### config.mk
export PLATFORM = ihp-sg13g2
export DESIGN_NAME = ex_mem_buffer
export DESIGN_NICKNAME = d
export VERILOG_FILES = /design/src/rtl/ex_mem_buffer.sv
export SDC_FILE = /design/constraint.sdc
export NUM_CORES = 1
export LEC_CHECK = 0
export BUFFER_PORTS_ARGS = -buffer_cell sg13g2_buf_2
export CAP_MARGIN = 40
export CORE_ASPECT_RATIO = 0.8
export CORE_MARGIN = 20
export CORE_UTILIZATION = 59
export CTS_CLUSTER_DIAMETER = 60
export DETAILED_ROUTE_END_ITERATION = 8
export GPL_ROUTABILITY_DRIVEN = 0
export HOLD_SLACK_MARGIN = 0.03
export PLACE_DENSITY = 0.87
export SLEW_MARGIN = 15
export SYNTH_ARGS = -nofsm -noshare
export SYNTH_HDL_FRONTEND = slang
export SYNTH_SLANG_ARGS = --single-unit
### constraint.sdc
create_clock -name clk -period 2.75 [get_ports clk]
set_clock_uncertainty 0.2 [all_clocks]
set_input_delay 0.55 -clock clk [delete_from_list [all_inputs] [get_ports clk]]
set_output_delay 0.55 -clock clk [all_outputs]
set_load 0.01 [all_outputs]
### src/rtl/ex_mem_buffer.sv
// ---------------------------------------------------------------------------
// ex_mem_buffer
//   EX->MEM pipeline buffer. This is a small in-order FIFO that sits directly
//   behind the ALU/FPU stage.
//   - It captures each completed EX result.
//   - It presents those results to MEM in the order they arrived.
//   - It stalls EX when full, so that long FPU operations and slow memory
//     accesses can overlap without dropping any result.
//
// Ports
//   clk, rstn          clock (rising edge), async active-low reset
//   ex_valid           EX holds an instruction this cycle
//   alu_ready          ALU/FPU result is final
//   alu_result_ex      result value
//   branch_alu         branch condition flag
//   write_data_ex      store data
//   rd_ex              destination register
//   reg_write_ex       register-file write enable
//   mem_read_ex        load
//   mem_write_ex       store
//   flush              discard every buffered entry
//   data_ready_mem     MEM consumes the head entry this cycle
//   ex_stall           EX must hold its instruction
//   mem_valid          head entry valid
//   *_mem              head entry fields (control fields qualified by mem_valid)
//   count              occupancy, 0..DEPTH
// ---------------------------------------------------------------------------
module ex_mem_buffer #(
  parameter int XLEN  = 32,
  parameter int DEPTH = 2
) (
  input  logic                       clk,
  input  logic                       rstn,
  input  logic                       ex_valid,
  input  logic                       alu_ready,
  input  logic [XLEN-1:0]            alu_result_ex,
  input  logic                       branch_alu,
  input  logic [XLEN-1:0]            write_data_ex,
  input  logic [4:0]                 rd_ex,
  input  logic                       reg_write_ex,
  input  logic                       mem_read_ex,
  input  logic                       mem_write_ex,
  input  logic                       flush,
  input  logic                       data_ready_mem,
  output logic                       ex_stall,
  output logic                       mem_valid,
  output logic [XLEN-1:0]            alu_result_mem,
  output logic                       branch_mem,
  output logic [XLEN-1:0]            write_data_mem,
  output logic [4:0]                 rd_mem,
  output logic                       reg_write_mem,
  output logic                       mem_read_mem,
  output logic                       mem_write_mem,
  output logic [$clog2(DEPTH):0]     count
);

  localparam int PW = $clog2(DEPTH);
  localparam int CW = PW + 1;

  logic [PW-1:0]   r_wr_ptr;
  logic [PW-1:0]   r_rd_ptr;
  logic [CW-1:0]   r_count;

  logic [XLEN-1:0] r_result [DEPTH];
  logic            r_branch [DEPTH];
  logic [XLEN-1:0] r_wdata  [DEPTH];
  logic [4:0]      r_rd     [DEPTH];
  logic            r_rw     [DEPTH];
  logic            r_mr     [DEPTH];
  logic            r_mw     [DEPTH];

  logic w_full;
  logic w_empty;
  logic w_push;
  logic w_pop;

  assign w_full  = (r_count == CW'(DEPTH));
  assign w_empty = (r_count == '0);

  // The push decision deliberately ignores data_ready_mem. A full buffer
  // refuses a push even when MEM pops in the same cycle, which keeps any
  // combinational path from MEM back into EX out of the design.
  assign w_push = ex_valid & alu_ready & ~w_full & ~flush;
  assign w_pop  = ~w_empty & data_ready_mem & ~flush;

  assign ex_stall = ex_valid & (~alu_ready | w_full | flush);

  // Pointers are PW bits wide; DEPTH is a power of two, so they wrap on
  // their own.
  always_ff @(posedge clk or negedge rstn) begin
    if (!rstn) begin
      r_wr_ptr <= '0;
      r_rd_ptr <= '0;
      r_count  <= '0;
    end else if (flush) begin
      r_wr_ptr <= '0;
      r_rd_ptr <= '0;
      r_count  <= '0;
    end else begin
      if (w_push) r_wr_ptr <= r_wr_ptr + 1'b1;
      if (w_pop)  r_rd_ptr <= r_rd_ptr + 1'b1;
      r_count <= r_count + CW'(w_push) - CW'(w_pop);
    end
  end

  // Entry storage is not reset. Stale contents can never be seen, because
  // the head outputs only count while mem_valid is high.
  always_ff @(posedge clk) begin
    if (w_push) begin
      r_result[r_wr_ptr] <= alu_result_ex;
      r_branch[r_wr_ptr] <= branch_alu;
      r_wdata[r_wr_ptr]  <= write_data_ex;
      r_rd[r_wr_ptr]     <= rd_ex;
      r_rw[r_wr_ptr]     <= reg_write_ex;
      r_mr[r_wr_ptr]     <= mem_read_ex;
      r_mw[r_wr_ptr]     <= mem_write_ex;
    end
  end

  assign mem_valid      = ~w_empty;
  assign alu_result_mem = r_result[r_rd_ptr];
  assign branch_mem     = r_branch[r_rd_ptr];
  assign write_data_mem = r_wdata[r_rd_ptr];
  assign rd_mem         = r_rd[r_rd_ptr];
  assign reg_write_mem  = r_rw[r_rd_ptr] & ~w_empty;
  assign mem_read_mem   = r_mr[r_rd_ptr] & ~w_empty;
  assign mem_write_mem  = r_mw[r_rd_ptr] & ~w_empty;
  assign count          = r_count;

endmodule

# Word-level counts from Yosys, hierarchy flattened
# Memory sizes are Yosys's and may differ from the RTL's.
# Index checks and enable logic that the tools add are counted.
# classes
addsub,4
n_eq_ne,1
n_mux,7
n_bitwise,15
n_reduce_logical,3
# op_table
op,n
AND 1 bit,9
two-way mux 1 bit,6
NOT 1 bit,4
nonzero test 2 bit,2
"adder 1 bit, second input constant",2
adder 2 x 1 -> 2 bit,1
"== test 2 bit, second input constant",1
zero test 2 bit,1
two-way mux 2 bit,1
OR 1 bit,2
subtractor 2 x 1 -> 2 bit,1
# word_totals
register_bits,4
ramBits,146
in_bits,79
word_cells,40
n_memories,7
# memory_table
name,words,word_bits,read_ports,rd_ports_with_merged_regs,write_ports,line_no,source
r_result,2,32,1,0,1,64,logic [XLEN-1:0] r_result [DEPTH];
r_wdata,2,32,1,0,1,66,logic [XLEN-1:0] r_wdata [DEPTH];
r_rd,2,5,1,0,1,67,logic [4:0] r_rd [DEPTH];
r_branch,2,1,1,0,1,65,logic r_branch [DEPTH];
r_mr,2,1,1,0,1,69,logic r_mr [DEPTH];
r_mw,2,1,1,0,1,70,logic r_mw [DEPTH];
1 more memories,n/a,n/a,n/a,n/a,n/a,n/a,

# Depth between registers and ports, before layout
# Gate-level depths: netlist of the first run.
# depth
ltp_word,7
depth_mapped,6
depth_no_buf,3

# Worst setup path before layout of the first run
# OpenSTA, ideal clock, no wires.
# synth_timing
path_kind,input to output
from,in flush
to,out ex_stall
arrival_ns,0.803
t_required_ns,2.000
slack_ns,1.197
path_stages,3
path_buffers,0
cell_sequence,nand2b_2 -> o21ai_1 -> inv_1
# synth_via
elab_chain_cells,2
# synth_lines
item,line_no,source
start: declaration,43,"input logic flush,"
OR 1 bit,86,assign ex_stall = ex_valid & (~alu_ready | w_full | flush);
AND 1 bit,86,
end: declaration,45,"output logic ex_stall,"
# No other way between the ends.

# Worst setup path after layout of the first run
# layout_timing
from,reg r_rd_ptr
to,out alu_result_mem[29]
# layout_via
elab_chain_cells,1
# layout_lines
item,line_no,source
start: declaration,61,logic [PW-1:0] r_rd_ptr;
start signal: assignment,101,if (w_pop) r_rd_ptr <= r_rd_ptr + 1'b1;
memory read (2 x 32 bit),n/a,
end: declaration,47,"output logic [XLEN-1:0] alu_result_mem,"
# No other way between the ends.

==> flow_summary.ini, run 1 <==
[timing]
finalHoldViolations = 0
fanout_violations = 1
fin_ws_ns = 0.4760
drv_slew = 0
period_share = 0.8269
period_minus_slack_ns = 2.274
relSlewSlack = 0.8596
setup_violations = 0
worst_pin_slew_ns = 0.3520
clock.fmax_mhz = 439.8
rsz0062_at_grt = false
fin_setup_tns_ns = 0

[power]
power_w = 0.007156
power_density_nw_per_um2 = 446.9
peakVddDrop_uv = 7946
leakagePower_nw = 402.9

[synthesis]
synth.most_common_cell = mux2_1
yosysTopAreaCell = dfrbpq_1
synth_cell_types = 27
yosys_warnings = 1
ys_seq_area_frac = 0.5888
yosys_most_used_dff = dfrbpq_1
synth_area_leaders = dfrbpq_1, mux2_1, buf_16, buf_8, a21oi_1
synth_commonest_cells = mux2_1, dfrbpq_1, buf_16, a21oi_1
syn_inst = 433
avgSynthCellArea_sq_um = 28.83
netlist_area_sq_um = 12480
synth_top_area_share = 0.5888
ys_ff_latch = 150

[setup_path]
worst-setup-path-type = flip-flop to output port
worstPathArrival_ns = 1.52
rr_startpoint = count[0]
rr_worst_depth = 7
crit_start = r_rd_ptr
required_ns = 2.00
worstSetupStartpointType = flip-flop
end_kind = output port
worstPathMaxFanout = 8

[clock_tree]
clkTransAtPathRegs_ns = 0.02
root_buffer = buf_8
cts_resized = 0
ctsHoldBuffers = 0
clock-sinks = 150
cts_tree = done
cts_buffers = 49
htree_levels = 5
clockBufferDepth = 3
postCtsSetupBuffers = 0
insertion_delay_ns = 0.36

[route]
drt-total-wl_um = 23440
drt_first_pass_iters = 4
wl_per_cell_um = 29.08
post_drt_via_cell_ratio = 5.349
route.detailed.drc = 0
drt_iter0_markers = 175
antenna_left = 0
via_count = 4311

[grt]
grt_pass1_wl_um = 36250
grt_antenna_before_repair = 0
grt_max_degree = 17
overflow = 0
grt_usage = 0.09315
grt_pass1_vias = 4921

[final_layout]
n_fill_cell = 734
areaGrowthSynthToFinish_pct = 28.29
final_nets = 877
antennaDiodeCount = 0
finalNonFillerCells = 806
drive_gt1_frac = 0.2705
fin_area_sq_um = 16010

[placed_design]
placed_area_sq_um = 14450
dp_slack_ns = 0.5076
io_buffers = 155
dp.cells = 747
post-dp-hpwl_um = 17920

[floorplan]
die_h_um = 170.1
core_area_sq_um = 20240
die_x_um = 202.6
nWellTaps = 0
start_util = 0.6167
io_pins = 156
rows = 33
dieArea_sq_um = 34460

[run_status]
failed_checks = fanout limit
status = finished with violations

[worst_hold_path]
hold_depth = 1
min_from = r_result[0][6]
min_path_type = flip-flop to flip-flop

[job]
cap_violations = 0
==> area by class of cell <==
type	instances	area, sq um	area share
multi-input cells	251	4280	0.2673
clock inverters	10	54.43	0.003399
clock buffers	49	1504	0.09394
repair buffers	196	1744	0.1089
flip-flops and latches	150	7348	0.4589
inverters	4	21.77	0.001360
tie cells	146	1060	0.06618
==> registers in the layout (all words and copies together), names as in the netlist <==
signal / count
count: 2
r_branch: 2
r_mr: 2
r_mw: 2
r_rd: 10
r_rd_ptr: 1
r_result: 64
r_rw: 2
r_wdata: 64
r_wr_ptr: 1
==> critical path, cell delays in order (launching register included) <==
cell,delay (ns)
dfrbpq_1,0.29
buf_1,0.26
buf_1,0.29
mux2_1,0.23
buf_2,0.09
==> power by group <==
part | switching [W] | internal, W | total [W]
registers | 0.000178 | 0.00360 | 0.00378
logic | 0.000343 | 0.000545 | 0.000888
clock network | 0.000753 | 0.00173 | 0.00249
==> cells in the final DEF, fill, tap and decap left out, types with 4 or more instances in the layout <==
master    count
tiehi       146
nand2_1       5
inv_1        14
buf_8        35
a21oi_1       7
buf_16       16
o21ai_1       4
dfrbpq_1    150
buf_2       159
buf_1        35
mux2_1      213
==> cells by family after synthesis <==
kind of cell,count (synthesis),synth area share
AND/OR/NAND/NOR,22,0.01846
AO/OA/AOI/OAI,12,0.008865
XOR/XNOR,1,0.001163
buffers and inverters,31,0.06774
flip-flops,150,0.5888
other,1,0.0005815
multiplexers,216,0.3144
==> per-stage QoR <==
stage	utilization	hold WS, ns
3_5_place_dp	0.7142	0.1092
2_1_floorplan	-	0.09855
6_report	0.7912	0.1154
4_1_cts	0.7912	0.1178
5_1_grt	0.7912	0.1247
3_3_place_gp	0.7138	0.1075
==> layer usage <==
metal / wire length, um / up-vias / global-route usage
Metal2: 13110 / 1992 / 0.2425
Metal5: 0 / - / 0
Metal1: - / 2273 / -
Metal3: 10060 / 46 / 0.1425
Metal4: 267 / 0 / 0
==> final timing paths <==
check,slack [ns],end
worst max-delay path,0.48,alu_result_mem[29]
min in group asynchronous,0.18,r_rd_ptr
worst max register to register,0.86,r_result[0][18]
worst min register to register,0.12,r_result[0][6]
worst min-delay path,0.12,r_result[0][6]
max in group asynchronous,2.15,count[0]
No activity file was read; power rests on OpenSTA's default activity.
==> run 2: changes to the inputs <==
--- a/config.mk
+++ b/config.mk
@@ -9,12 +9,12 @@
 export CAP_MARGIN = 40
 export CORE_ASPECT_RATIO = 0.8
 export CORE_MARGIN = 20
-export CORE_UTILIZATION = 59
+export CORE_UTILIZATION = 55
 export CTS_CLUSTER_DIAMETER = 60
 export DETAILED_ROUTE_END_ITERATION = 8
 export GPL_ROUTABILITY_DRIVEN = 0
 export HOLD_SLACK_MARGIN = 0.03
-export PLACE_DENSITY = 0.87
+export PLACE_DENSITY = 0.82
 export SLEW_MARGIN = 15
 export SYNTH_ARGS = -nofsm -noshare
 export SYNTH_HDL_FRONTEND = slang
==> constraint.sdc (replaced) <==
create_clock -name clk -period 2.3 [get_ports clk]
set_clock_uncertainty 0.2 [all_clocks]
set_input_delay 0.46 -clock clk [delete_from_list [all_inputs] [get_ports clk]]
set_output_delay 0.46 -clock clk [all_outputs]
set_load 0.01 [all_outputs]
==> run 2 against run 1 <==
Net effect: the run still ends with fanout limit unresolved; clock power grew 19%; critical endpoint is now write_data_mem[8]; wire length shrank 2.5%; worst setup slack lost 0.26 ns; sequential power grew 20%; combinational power grew 18%; utilization shrank 5.0 points; largest cell class unchanged; worst hold slack lost 0.054 ns; first-iteration DRC count shrank 9.7%; count of clock-buffer cells in the layout is the same; via count shrank 2.4%; die area grew 5.7%; sequential cell count is the same.
==> flow_summary.ini, run 2 (synthesis gave the netlist of run 1 again) <==
[setup_path]
worstPathMaxFanout = 8
r2r_end = r_result[0][23]
worstPathArrival_ns = 1.43
required_ns = 1.64
rr_startpoint = count[0]
rr_worst_depth = 5
critPathCapture = write_data_mem[8]
end_kind = output port
rrSetupSlack_ns = 0.73
worstSetupStartpointType = flip-flop
crit_start = r_rd_ptr
worst-setup-path-type = flip-flop to output port

[worst_hold_path]
min_path_type = input pin to flip-flop
min_from = flush

[route]
via_count = 4207
drt_iter0_markers = 158
drt-total-wl_um = 22850
post_drt_via_cell_ratio = 5.226
metal2_length_um = 12870
route.detailed.drc = 0
drt_first_pass_iters = 4
antenna_left = 0
wl_metal4_um = 159
wl_per_cell_um = 28.39
metal3_length_um = 9809

[timing]
rsz0062_at_grt = false
fin_ws_ns = 0.2138
relSlewSlack = 0.8882
fanout_violations = 1
period_minus_slack_ns = 2.086
finalHoldViolations = 0
setup_violations = 0
worst_pin_slew_ns = 0.2802
drv_slew = 0
period_share = 0.9070
clock.fmax_mhz = 479.3
fin_setup_tns_ns = 0

[clock_tree]
cts_tree = done
ctsHoldBuffers = 0
postCtsSetupBuffers = 0
clkTransAtPathRegs_ns = 0.02
clock-sinks = 150
clockBufferDepth = 3
insertion_delay_ns = 0.36
cts_resized = 0
cts_buffers = 49
htree_levels = 5
root_buffer = buf_8

[power]
leakagePower_nw = 482.6
power_density_nw_per_um2 = 534.2
peakVddDrop_uv = 6826
power_w = 0.008544

[final_layout]
antennaDiodeCount = 0
n_fill_cell = 866
final_cell_mix = mux2_1, buf_2, dfrbpq_1
final_nets = 876
finalNonFillerCells = 805
drive_gt1_frac = 0.2696
areaGrowthSynthToFinish_pct = 28.14
reg_top3 = r_result x64, r_wdata x64, r_rd x10
final_common_cell = mux2_1

[floorplan]
start_util = 0.5781
dieArea_sq_um = 36420
io_pins = 156
rows = 34
die_h_um = 174.7
nWellTaps = 0
die_x_um = 208.4
core_area_sq_um = 21590

[grt]
grt_usage = 0.08429
grt_pass1_wl_um = 34860
grt_pass1_vias = 4852
overflow = 0
grt_max_degree = 17
grt_antenna_before_repair = 0

[placed_design]
dp_slack_ns = 0.4417
io_buffers = 155
post-dp-hpwl_um = 17580
dp.cells = 746

[run_status]
status = finished with violations
failed_checks = fanout limit

[job]
cap_violations = 0
## run 2: cell count changes in the layout (fill, tap and decap cells not counted)
cell / delta
buf_8: -1
buf_4: +1
buf_2: -1
## run 2: cell type report
| cell class | instances | area (sq um) | share of cell area |
|---|---|---|---|
| Clock buffer | 49 | 1504 | 0.09404 |
| Sequential cell | 150 | 7348 | 0.4594 |
| Tie cell | 146 | 1060 | 0.06625 |
| Multi-Input combinational cell | 251 | 4280 | 0.2676 |
| Timing Repair Buffer | 195 | 1725 | 0.1079 |
| Clock inverter | 10 | 54.43 | 0.003403 |
| Inverter | 4 | 21.77 | 0.001361 |
## run 2: worst min-delay path by stage
stage | to | slack (ns) | depth (start not counted)
after detailed placement | r_result[0][29] | 0.11 | 1
after CTS | r_wr_ptr | 0.04 | 2
after global placement | r_wdata[0][20] | 0.11 | 1
final | r_wr_ptr | 0.06 | 2
after floorplan | r_branch[0] | 0.1 | 1
after global routing | r_wr_ptr | 0.03 | 2
## run 2: power by group
part | switching [W] | internal [W] | total, W
logic | 0.000403 | 0.000650 | 0.00105
registers | 0.000210 | 0.00431 | 0.00452
clock network | 0.000899 | 0.00207 | 0.00297
## run 2: metrics by stage
stage	util	cell area (sq um)	hold WS [ns]
6_report	0.7408	15990	0.06113
5_1_grt	0.7408	15990	0.03383
4_1_cts	0.7408	15990	0.03801
3_5_place_dp	0.6686	14440	0.1096
3_3_place_gp	0.6686	14440	0.1077
2_1_floorplan	-	13530	0.09855
## run 2: critical path, stage by stage (launching register included)
cell and delay [ns]:
dfrbpq_1 0.26, buf_1 0.22, buf_1 0.27, mux2_1 0.22, buf_2 0.09
## run 2: layer usage
layer   GRT usage  share of wire  vias up
Metal1          -              -     2263
Metal3     0.1318           0.43       37
Metal4  0.0003602         0.0070        6
Metal5          0        0.00053        -
Metal2     0.2126           0.56     1901
==> run 3: changes to the inputs <==
--- a/config.mk
+++ b/config.mk
@@ -14,7 +14,7 @@
 export DETAILED_ROUTE_END_ITERATION = 8
 export GPL_ROUTABILITY_DRIVEN = 0
 export HOLD_SLACK_MARGIN = 0.03
-export PLACE_DENSITY = 0.82
+export PLACE_DENSITY = 0.84
 export SLEW_MARGIN = 15
 export SYNTH_ARGS = -nofsm -noshare
 export SYNTH_HDL_FRONTEND = slang
==> run 3 against run 2 <==
Net effect: the flow still finishes with violations (fanout limit); worst setup slack better by 0.063 ns; non-clock buffer count fell by 2; die area stayed put; wire length increased by 1.0%; maximum frequency rose by 3.1%; global-route usage increased by 0.067 points; count of clock-buffer cells in the layout unchanged; final area down 0.11%; first-iteration DRC count shrank 14%; sequential power barely moved; combinational power is essentially flat; final cell count decreased by 0.25%; critical endpoint is now write_data_mem[27]; highest routed layer is now Metal4.
==> flow_summary.ini, run 3 (synthesis gave the netlist of run 1 again) <==
[placed_design]
io_buffers = 155
placed_area_sq_um = 14420
post-dp-hpwl_um = 17670

[grt]
grt_max_degree = 17
grt_usage = 0.08496
grt_pass1_wl_um = 34750
grt_antenna_before_repair = 0
grt_pass1_vias = 4764
overflow = 0

[clock_tree]
ctsHoldBuffers = 0
cts_tree = done
clockBufferDepth = 3
root_buffer = buf_8
htree_levels = 5
clkTransAtPathRegs_ns = 0.02
postCtsSetupBuffers = 0
cts_resized = 0
insertion_delay_ns = 0.36
cts_buffers = 49
clock-sinks = 150

[run_status]
failed_checks = fanout limit
status = finished with violations

[final_layout]
final_nets = 874
antennaDiodeCount = 0
final_common_cell = mux2_1
areaGrowthSynthToFinish_pct = 28.00
reg_top3 = r_result x64, r_wdata x64, r_rd x10
final_cell_mix = mux2_1, buf_2, dfrbpq_1
drive_gt1_frac = 0.2715
post-route-util = 0.7399
fin_area_sq_um = 15980

[setup_path]
end_kind = output port
crit_start = r_rd_ptr
worst-setup-path-type = flip-flop to output port
worstPathMaxFanout = 8
cpPeakStageDelay_ns = 0.31
rr_worst_depth = 6
worstSetupStartpointType = flip-flop
cp_slowest_cell = dfrbpq_1
rr_startpoint = count[0]
worstPathCellList = buf_8 > buf_1 > mux2_1 > buf_2
worstPathArrival_ns = 1.36
required_ns = 1.64

[route]
highest_layer = Metal4
drt_iter0_markers = 136
wl_per_cell_um = 28.75
drt-total-wl_um = 23080
metal3_length_um = 9756
drt_first_pass_iters = 4
via_count = 4215
route.detailed.drc = 0
metal2_length_um = 13130
antenna_left = 0
post_drt_via_cell_ratio = 5.249
wl_metal4_um = 197

[worst_hold_path]
hold_depth = 2
min_from = flush
min_path_type = input pin to flip-flop

[job]
cap_violations = 0

[timing]
worst_pin_slew_ns = 0.2543
period_share = 0.8795
period_minus_slack_ns = 2.023
drv_slew = 0
relSlewSlack = 0.8986
finalHoldViolations = 0
clock.fmax_mhz = 494.4
rsz0062_at_grt = false
fanout_violations = 1
fin_setup_tns_ns = 0
setup_violations = 0

[floorplan]
dieArea_sq_um = 36420
die_h_um = 174.7
core_area_sq_um = 21590
nWellTaps = 0
rows = 34
io_pins = 156
die_x_um = 208.4
start_util = 0.5781

[power]
leakagePower_nw = 485.5
peakVddDrop_uv = 4378
power_w = 0.008552
power_density_nw_per_um2 = 535.3
-- run 3: cell count changes in the layout (fill, tap and decap cells not counted) --
cell	change
buf_1	-3
buf_2	+2
buf_4	-1
-- run 3: path summary, 6_finish.rpt --
kind                                 endpoint  slack, ns
max                        write_data_mem[27]       0.28
min                                  r_wr_ptr       0.05
max reg2reg                   r_result[0][13]       0.74
min reg2reg                    r_wdata[0][10]       0.11
max in group asynchronous            r_wr_ptr       1.78
min in group asynchronous            count[1]       0.10
-- run 3: worst max-delay path, delay by kind of cell (launching register included) --
kind / cells / cell delay [ns]
buffers and inverters: 3 / 0.47
DFF: 1 / 0.31
muxes: 1 / 0.22
-- run 3: cell type report --
class	count	area [sq um]
clock buffers	49	1504
clock inverters	10	54.43
fillers	846	5616
inverters	4	21.77
multi-input cells	251	4280
flip-flops and latches	150	7348
tie cells	146	1060
repair buffers	193	1707
-- run 3: through the flow --
step	cells	setup WS (ns)	hold slack [ns]
after floorplan	578	0.8693	0.09855
after global placement	744	0.4719	0.1079
after detailed placement	744	0.4397	0.1097
after CTS	803	0.2494	0.03969
after global routing	803	0.1751	0.03971
final	803	0.2772	0.05399
-- run 3: per-layer routing --
layer / GRT usage / vias up
Metal5: 0 / -
Metal4: 0.0006003 / 0
Metal3: 0.1314 / 34
Metal2: 0.2160 / 1913
Metal1: - / 2268
-- run 3: power breakdown --
part	switching, W	internal, W	total (W)
Sequential	0.000214	0.00431	0.00452
Clock	0.000893	0.00207	0.00296
Combinational	0.000413	0.000651	0.00106
